--- config.mk ---
export PLATFORM = ihp-sg13g2
export DESIGN_NAME = coax_tx_sequencer
export DESIGN_NICKNAME = d
export VERILOG_FILES = /design/src/rtl/coax_tx_sequencer.sv
export SDC_FILE = /design/constraint.sdc
export NUM_CORES = 1
export LEC_CHECK = 0
export ABC_AREA = 1
export BUFFER_PORTS_ARGS = -buffer_cell sg13g2_buf_2
export CAP_MARGIN = 25
export CORE_MARGIN = 25
export CORE_UTILIZATION = 50
export DETAILED_ROUTE_END_ITERATION = 16
export PLACE_DENSITY = 0.68
export SETUP_SLACK_MARGIN = 0.4
export SLEW_MARGIN = 20
export SYNTH_ARGS = -nofsm -noshare
export SYNTH_HDL_FRONTEND = slang
export SYNTH_SLANG_ARGS = --single-unit
--- constraint.sdc ---
create_clock -name clk -period 2.38 [get_ports clk]
set_input_delay 0.476 -clock clk [delete_from_list [all_inputs] [get_ports clk]]
set_output_delay 0.476 -clock clk [all_outputs]
set_load 0.01 [all_outputs]
--- src/rtl/coax_tx_sequencer.sv ---
// Frame sequencer in front of coax_tx: buffers host words in a FIFO and, on start,
// feeds the words present at that moment as one back-to-back frame, then enforces an inter-frame gap.
module coax_tx_sequencer #(
  parameter int unsigned DEPTH        = 16,
  parameter int unsigned GAP_CLOCKS   = 64,
  parameter int unsigned LOAD_HOLDOFF = 2
) (
  input  logic       clk,
  input  logic       reset,
  input  logic [9:0] in_data,
  input  logic       in_push,
  output logic       in_full,
  output logic       in_empty,
  output logic       overflow,
  input  logic       start,
  output logic       busy,
  output logic       done,
  output logic [9:0] tx_data,
  output logic       tx_load,
  input  logic       tx_full,
  input  logic       tx_active
);

  localparam int unsigned AW = $clog2(DEPTH);
  localparam int unsigned LW = AW + 1;
  localparam int unsigned HW = (LOAD_HOLDOFF < 2) ? 1 : $clog2(LOAD_HOLDOFF);
  localparam int unsigned GW = (GAP_CLOCKS < 2) ? 1 : $clog2(GAP_CLOCKS);
  localparam int unsigned HOLD_INIT = (LOAD_HOLDOFF == 0) ? 0 : LOAD_HOLDOFF - 1;

  typedef enum logic [2:0] {
    IDLE,
    LOAD_HI,
    LOAD_LO,
    WAIT_FULL,
    WAIT_END,
    GAP
  } state_t;

  state_t state, state_d;

  logic [9:0]    mem [DEPTH];
  logic [AW-1:0] wr_ptr, rd_ptr;
  logic [LW-1:0] level;
  logic [LW-1:0] remaining, remaining_d;
  logic [HW-1:0] hold_cnt, hold_d;
  logic [GW-1:0] gap_cnt, gap_d;
  logic          seen_active, seen_d;
  logic          load_d;
  logic [9:0]    data_d;
  logic          pop, push_ok, fifo_full;

  assign fifo_full = (level == LW'(DEPTH));
  assign pop       = (state == LOAD_HI);
  // A full FIFO still accepts a push when the same cycle frees a slot.
  assign push_ok   = in_push && (!fifo_full || pop);
  assign in_full   = fifo_full;
  assign in_empty  = (level == '0);
  assign busy      = (state != IDLE);

  always_ff @(posedge clk) begin
    if (push_ok) mem[wr_ptr] <= in_data;
  end

  always_ff @(posedge clk or posedge reset) begin
    if (reset) begin
      wr_ptr   <= '0;
      rd_ptr   <= '0;
      level    <= '0;
      overflow <= 1'b0;
    end else begin
      overflow <= in_push && !push_ok;
      if (push_ok) wr_ptr <= wr_ptr + AW'(1);
      if (pop)     rd_ptr <= rd_ptr + AW'(1);
      if (push_ok && !pop)      level <= level + LW'(1);
      else if (!push_ok && pop) level <= level - LW'(1);
    end
  end

  always_ff @(posedge clk or posedge reset) begin
    if (reset) begin
      state       <= IDLE;
      remaining   <= '0;
      hold_cnt    <= '0;
      gap_cnt     <= '0;
      seen_active <= 1'b0;
      tx_load     <= 1'b0;
      tx_data     <= '0;
    end else begin
      state       <= state_d;
      remaining   <= remaining_d;
      hold_cnt    <= hold_d;
      gap_cnt     <= gap_d;
      seen_active <= seen_d;
      tx_load     <= load_d;
      tx_data     <= data_d;
    end
  end

  always_comb begin
    state_d     = state;
    remaining_d = remaining;
    hold_d      = hold_cnt;
    gap_d       = gap_cnt;
    seen_d      = seen_active;
    load_d      = 1'b0;
    data_d      = tx_data;
    done        = 1'b0;

    // Remember any tx_active high seen since the frame's first load.
    if (state != IDLE) seen_d = seen_active | tx_active;

    case (state)
      IDLE: begin
        if (start && (level != '0)) begin
          remaining_d = level;
          seen_d      = 1'b0;
          state_d     = LOAD_HI;
        end
      end
      LOAD_HI: begin
        data_d      = mem[rd_ptr];
        load_d      = 1'b1;
        remaining_d = remaining - LW'(1);
        hold_d      = HW'(HOLD_INIT);
        state_d     = LOAD_LO;
      end
      LOAD_LO: begin
        if (hold_cnt == '0) state_d = (remaining == '0) ? WAIT_END : WAIT_FULL;
        else                hold_d  = hold_cnt - HW'(1);
      end
      WAIT_FULL: begin
        if (!tx_full) state_d = LOAD_HI;
      end
      WAIT_END: begin
        if (seen_active && !tx_active) begin
          gap_d   = GW'(GAP_CLOCKS - 1);
          state_d = GAP;
        end
      end
      GAP: begin
        if (gap_cnt == '0) begin
          done    = 1'b1;
          state_d = IDLE;
        end else begin
          gap_d = gap_cnt - GW'(1);
        end
      end
      default: state_d = IDLE;
    endcase
  end

endmodule

==> results.md, run 1 <==
* Status: finished clean
* CTS Buf Count at 31
* Fin crit share at 73.06%
* Post_cts resized at 0
* Share of cells above drive strength 1 at 6.899%
* Post-synthesis sequential area ratio at 56.73%
* CP delay by family, top: simple AND/OR/NAND/NOR gates
* Initial DRC Count at 461
* Total GRT Usage at 7.764%
* Hold WS at 0.2847 ns
* Largest net degree at the start of global routing at 9
* Routability Congestion at 0.5101
* CTS tree: done
* Power per cell area at 664.4 nW/um^2
* Post-DR wirelength/cell at 24.55 um
* I/O Buffers at 31
* Ant. Diodes at 0
* Worst Path Buf+Inv at 3
* Cell with the most instances after synthesis: nand2_1
* First-pass DRT Iterations at 4
* CTS H-tree depth at 2
* Post-route DRC at 0
* Die X at 236.3 um
* Worst-margin pin slew at 0.3816 ns
* Max clock buf depth at 3
* Number of nets in the layout at 1,333
* Setup TNS at 0 ns
* Initial core utilization at 51.50%
* Slowest cell delay on critical path at 0.27 ns
* Critical path class: reg -> reg
* Clock skew at 0.005816 ns
* Count of different cell masters after synthesis at 28
* Antenna-violating nets left at 0
* Min Tclk post-route at 1.739 ns
* Worst setup path start: state[1]
* CP Max Fanout at 8
* Leak at 958.4 nW
* Routed WL at 32,380 um
* Clk sinks at 201
* Synth area leader: dfrbpq_1
* Critical path cell sequence: inv_1 -> nand3_1 -> nand2_2 -> nand2_2 -> nor2_2 -> nand3_1 -> buf_1 -> buf_1 -> o21ai_1
* Vias in the first global route at 7,820
* Tap Count at 0
* Commonest cells in the netlist: nand2_1, dfrbpq_1, o21ai_1, nand3_1, nand2b_1
* Fmax at 575.1 MHz
* RR Startpoint: state[1]
* Hold buffers post-CTS at 0
* Initial antenna violation count at 0
* Synth-to-layout area growth at 16.53%
* Clock root buffer: buf_8
* Syn. warnings at 1
* Critical Path RT at 2.55 ns
* Relative slew margins at 84.78%
* CP Data Arrival Time at 1.90 ns
* Final setup viols at 0
* Grt total ovfl at 0
* Post-synthesis area per instance at 16.28 um^2
* Mapped Area at 17,360 um^2
* Hold_sp: mem[9][1]
* Clock Latency Late Sink at 0.30 ns
* Sequential group share of total power at 53.3%
* CORE AREA at 33,700 um^2
* CP Launch Type: flop
* Clock slew at reported path FFs at 0.03 ns
* Detailed placer's ending HPWL at 24,530 um
* Area share of the largest cell type after synthesis at 56.73%
* Clock power share at 21.7%
* Hold WC Path Type: reg -> reg
* Ys flop type: dfrbpq_1
* Sw Share at 27.00%
* Max cap viols at 0
* Via count at 7,683
* Max-slew violation count at 0
* Endpoints failing hold at 0
* Die area at 55,850 um^2
* Die Y-Extent at 236.3 um
* Max-fanout violation count at 0
* Ranking of synthesized cells by area: dfrbpq_1, o21ai_1, nand2_1
* Setup crit end kind: flop
* Io pins at 32
* Setup bufs post-CTS at 0
* Worst path slowest cell: nand3_1
* Comb pwr share at 25.0%
* Peak VDD IR at 21.73 mV
* Num rows at 48
* P_sw at 3.628 mW
* Internal power at 9.809 mW
* Register bit total from synthesis at 201
* Unrepaired setup endpoints after global routing: no
* Final core occ at 60.01%
* Vias per inst at 5.825
* First-pass GRT wire length at 51,290 um
* Cells after synthesis at 1,066
## area by class of cell
type	instances	area, um^2
tie	160	1161
fill	1770	13480
sequential	201	9847
multi-input combinational	738	6452
inverter	47	266.7
clock inverter	1	5.443
clock buffer	34	1433
timing repair buffer	138	1061
## sequential cells by signal (all words and copies together), names as in the netlist
register     count
tx_load          1
hold_cnt         1
tx_data         10
overflow         1
level            5
rd_ptr           4
remaining        5
seen_active      1
wr_ptr           4
mem            160
gap_cnt          6
state            3
## layout by cell type, fill, tap and decap left out, drive strengths merged
master and instances:
buf 172, dfrbpq 201, nand4 1, xor2 1
inv 48, nand3b 2, a21oi 43, xnor2 9
nor2 37, nor2b 7, a21o 8, nand2b 69
a221oi 6, tiehi 160, nor3 10, and2 4
nand3 101, o21ai 196, a22oi 15, nand2 229
## power groups by stage
stage	Clock (mW)	Sequential (mW)	Combinational (mW)
finish	2.91	7.16	3.36
global route	3.05	7.28	3.82
CTS	2.93	7.17	3.35
detailed placement	0	7.20	3.32
global placement	0	7.18	3.24
floorplan	0	6.98	2.52
## tightest hold or removal path: stages (launching register included)
cell	delay [ns]
dfrbpq_1	0.17
nand2_1	0.04
o21ai_1	0.04
## routing by layer
| metal | global-route usage, % | wire [um] | share of wire (%) |
|---|---|---|---|
| Metal2 | 18.88 | 16890 | 52 |
| Metal3 | 12.74 | 14630 | 45 |
| Metal4 | 0.03935 | 823 | 2.5 |
| Metal5 | 0 | 45 | 0.14 |
## final timing paths
path                              endpoint  slack (ns)  depth (start not counted)
worst max-delay path             mem[2][1]        0.64                          9
worst min-delay path             mem[9][1]        0.28                          2
worst max register to register   mem[2][1]        0.64                          9
worst min register to register   mem[9][1]        0.28                          2
max in group asynchronous       gap_cnt[0]        1.41                          4
min in group asynchronous         level[2]        0.43                          2
## cells by family (layout without fill, tap and decap cells)
group                  count (synthesis)  in the layout  share of synthesized area (%)
XOR/XNOR                              10             10                         0.8362
other                                  1            160                        0.04181
buffers and inverters                126            220                          6.063
flip-flops                           201            201                          56.73
AO/OA/AOI/OAI                        268            268                          14.52
AND/OR/NAND/NOR                      460            460                          21.82
## stage by stage
stage,setup slack (ns),total power [mW],std cells,area [um^2]
after CTS,0.6570,13.45,1319,20230
after detailed placement,0.6765,10.52,1284,18790
after global placement,0.7128,10.43,1284,18790
after floorplan,0.9818,9.508,1225,18510
final,0.6411,13.44,1319,20230
after global routing,0.4274,14.15,1319,20230
(Power assumes the default switching activity.)
==> run 2: changes to the inputs <==
--- a/config.mk
+++ b/config.mk
@@ -11,7 +11,7 @@
 export CORE_MARGIN = 25
 export CORE_UTILIZATION = 50
 export DETAILED_ROUTE_END_ITERATION = 16
-export PLACE_DENSITY = 0.68
+export PLACE_DENSITY = 0.71
 export SETUP_SLACK_MARGIN = 0.4
 export SLEW_MARGIN = 20
 export SYNTH_ARGS = -nofsm -noshare
==> constraint.sdc (replaced) <==
create_clock -name clk -period 1.5 [get_ports clk]
set_input_delay 0.3 -clock clk [delete_from_list [all_inputs] [get_ports clk]]
set_output_delay 0.3 -clock clk [all_outputs]
set_load 0.01 [all_outputs]
==> results.md, run 2 (synthesized netlist as in run 1, its figures left out) <==
* Status: finished clean
* Slowest cell delay on critical path at 0.18 ns (-0.09 ns)
* CTS H-tree depth at 2 (unchanged)
* Via count at 8,769 (+14%)
* Tap Count at 0 (unchanged)
* Hold WC Path Type: in -> async
* Most frequent cells in the layout: o21ai_1, dfrbpq_1, nand2_1
* Grt total ovfl at 0 (unchanged)
* Synth-to-layout area growth at 37.87%
* CTS tree: done
* Min Tclk post-route at 1.402 ns (-0.3372 ns)
* Most used cell, CP: nand3_1
* FF-to-FF End: level[4]
* Worst reg-to-reg path cell count at 14 (+5)
* Die X at 236.3 um (unchanged)
* Placed insts at 1,315 (+2.4%)
* Num rows at 48 (unchanged)
* Clock root buffer: buf_8
* Worst-margin pin slew at 0.3119 ns (-0.06977 ns)
* Routability Congestion at 0.5228 (+2.5%)
* Leading cell type in the layout, fill and taps excluded: o21ai_1
* Reg with most FFs: mem
* Initial core utilization at 51.50% (unchanged)
* Post-DR wirelength/cell at 25.83 um (+5.2%)
* CP Max Fanout at 3 (-5)
* Hold buffers post-CTS at 0 (unchanged)
* Max-fanout violation count at 0 (unchanged)
* Share of cells above drive strength 1 at 22.20% (+15 points)
* Clock slew at reported path FFs at 0.03 ns (about the same)
* Endpoints failing hold at 0 (unchanged)
* I/O Buffers at 31 (unchanged)
* Clock Latency Late Sink at 0.31 ns (about the same)
* Routed WL at 38,050 um (+18%)
* Metal4 wire len at 1853 um (+130%)
* Leak at 837.3 nW (-13%)
* Pre-CTS setup slack at -0.0008791 ns (-0.6773 ns)
* Relative slew margins at 87.56% (+2.8 points)
* Initial DRC Count at 537 (+16%)
* Register-to-register setup slack at 0.1 ns (-0.54 ns)
* Fin crit share at 93.45% (+20 points)
* Power per cell area at 1010 nW/um^2 (+52%)
* Total GRT Usage at 8.471% (+0.71 points)
* Critical path cell sequence: nor2_2 -> nand3_1 -> buf_2 -> nand3_1 -> buf_4 -> buf_8 -> nand2_2 -> inv_4 -> a21oi_2 -> nor2b_2 -> nor2b_1 -> nor2b_1 -> nand3_1 -> nand2_1
* Max-slew violation count at 0 (unchanged)
* Die Y-Extent at 236.3 um (unchanged)
* Antenna-violating nets left at 0 (unchanged)
* Worst path slowest cell: dfrbpq_2
* Setup TNS at 0 ns (unchanged)
* Fillers at 1,386 (-22%)
* WL Metal3 at 15,970 um (+9.2%)
* CP Data Arrival Time at 1.59 ns (-0.31 ns)
* Die area at 55,850 um^2 (unchanged)
* Final setup viols at 0 (unchanged)
* Vias in the first global route at 8,505 (+8.8%)
* Post-route insts no fill at 1,473 (+12%)
* Clk sinks at 201 (unchanged)
* Vias per inst at 5.953 (+2.2%)
* Ant. Diodes at 0 (unchanged)
* RR Startpoint: level[1]
* Critical Path RT at 1.69 ns (-0.86 ns)
* Io pins at 32 (unchanged)
* Largest net degree at the start of global routing at 9 (unchanged)
* CTS Buf Count at 31 (unchanged)
* Detailed placer's ending HPWL at 24,230 um (-1.2%)
* Number of nets in the layout at 1,487 (+12%)
* First-pass DRT Iterations at 5 (+1)
* CORE AREA at 33,700 um^2 (unchanged)
* Clock skew at 0.01232 ns (+0.006501 ns)
* Critical path class: reg -> reg
* DRT Metal2 WL at 20,200 um (+20%)
* Unrepaired setup endpoints after global routing: yes
* Post-route DRC at 0 (unchanged)
* CP Launch Type: flop
* Worst Slack Setup Final at 0.09825 ns (-0.5428 ns)
* Max clock buf depth at 3 (unchanged)
* Initial antenna violation count at 0 (unchanged)
* Max cap viols at 0 (unchanged)
* First-pass GRT wire length at 55,790 um (+8.8%)
* Fmax at 713.4 MHz (+24%)
* Setup crit end kind: flop
* Largest regs: mem (160), tx_data (10), gap_cnt (6)
* Peak VDD IR at 13.40 mV (-38%)
* FF+latch area at 9867 um^2 (+0.20%)
* Max FFs per register at 160 (unchanged)
* Multi-input combinational cell area at 6764 um^2 (+4.8%)
-- run 2: changes by cell type in the layout (fill, tap and decap cells not counted), sizes merged --
cell,delta
buf,+154
-- run 2: metrics by stage --
| step | hold WS (ns) | cell area [um^2] | util [%] | power, mW |
|---|---|---|---|---|
| after global routing | 0.1616 | 23930 | 71.01 | 25.23 |
| after detailed placement | 0.2793 | 19270 | 57.18 | 16.98 |
| after CTS | 0.1836 | 22790 | 67.61 | 22.97 |
| final | 0.2010 | 23930 | 71.01 | 24.17 |
| after global placement | 0.2748 | 19270 | 57.18 | 16.81 |
| after floorplan | 0.2655 | 18530 | - | 15.09 |
-- run 2: power breakdown --
group	switching (mW)	total, mW	internal (mW)
Sequential	0.971	11.5	10.5
Combinational	4.12	8.07	3.95
Clock	1.61	4.64	3.04
-- run 2: how the worst max path moves through the flow --
| stage | slack (ns) | endpoint | cells after the start | start |
|---|---|---|---|---|
| global route | -0.01 | level[4] | 14 | level[1] |
| floorplan | 0.32 | level[4] | 12 | state[2] |
| detailed placement | -0.0009 | level[4] | 10 | state[2] |
| global placement | 0.07 | level[4] | 10 | state[2] |
| finish | 0.1 | level[4] | 14 | level[1] |
| CTS | 0.20 | done | 6 | gap_cnt[2] |
-- run 2: cell type report --
| type | instances | share of cell area, % |
|---|---|---|
| clock inverters | 1 | 0.02274 |
| clock buffers | 34 | 5.989 |
| multi-input cells | 738 | 28.26 |
| repair buffers | 292 | 18.37 |
| inverters | 47 | 1.274 |
| flip-flops and latches | 201 | 41.23 |
| tie cells | 160 | 4.852 |
-- run 2: repair_timing --
item                                    in CTS  in global routing
pin swaps                                   56                 51
endpoints found under the setup margin     188                196
setup buffers                               87                 36
gates resized for setup                    206                112
-- run 2: worst max-delay path: cells and delay by family, from the launching register on --
kind,cells,cell delay [ns]
buf+inv,4,0.34
flops,1,0.18
simple gates,9,0.72
compound gates,1,0.04
-- run 2: per-layer routing --
metal / track usage, % / vias up / part of all wire, %
Metal1: - / 4379 / -
Metal2: 21.39 / 4052 / 53
Metal3: 13.26 / 328 / 42
Metal4: 0.07083 / 10 / 4.9
Metal5: 0 / - / 0.066
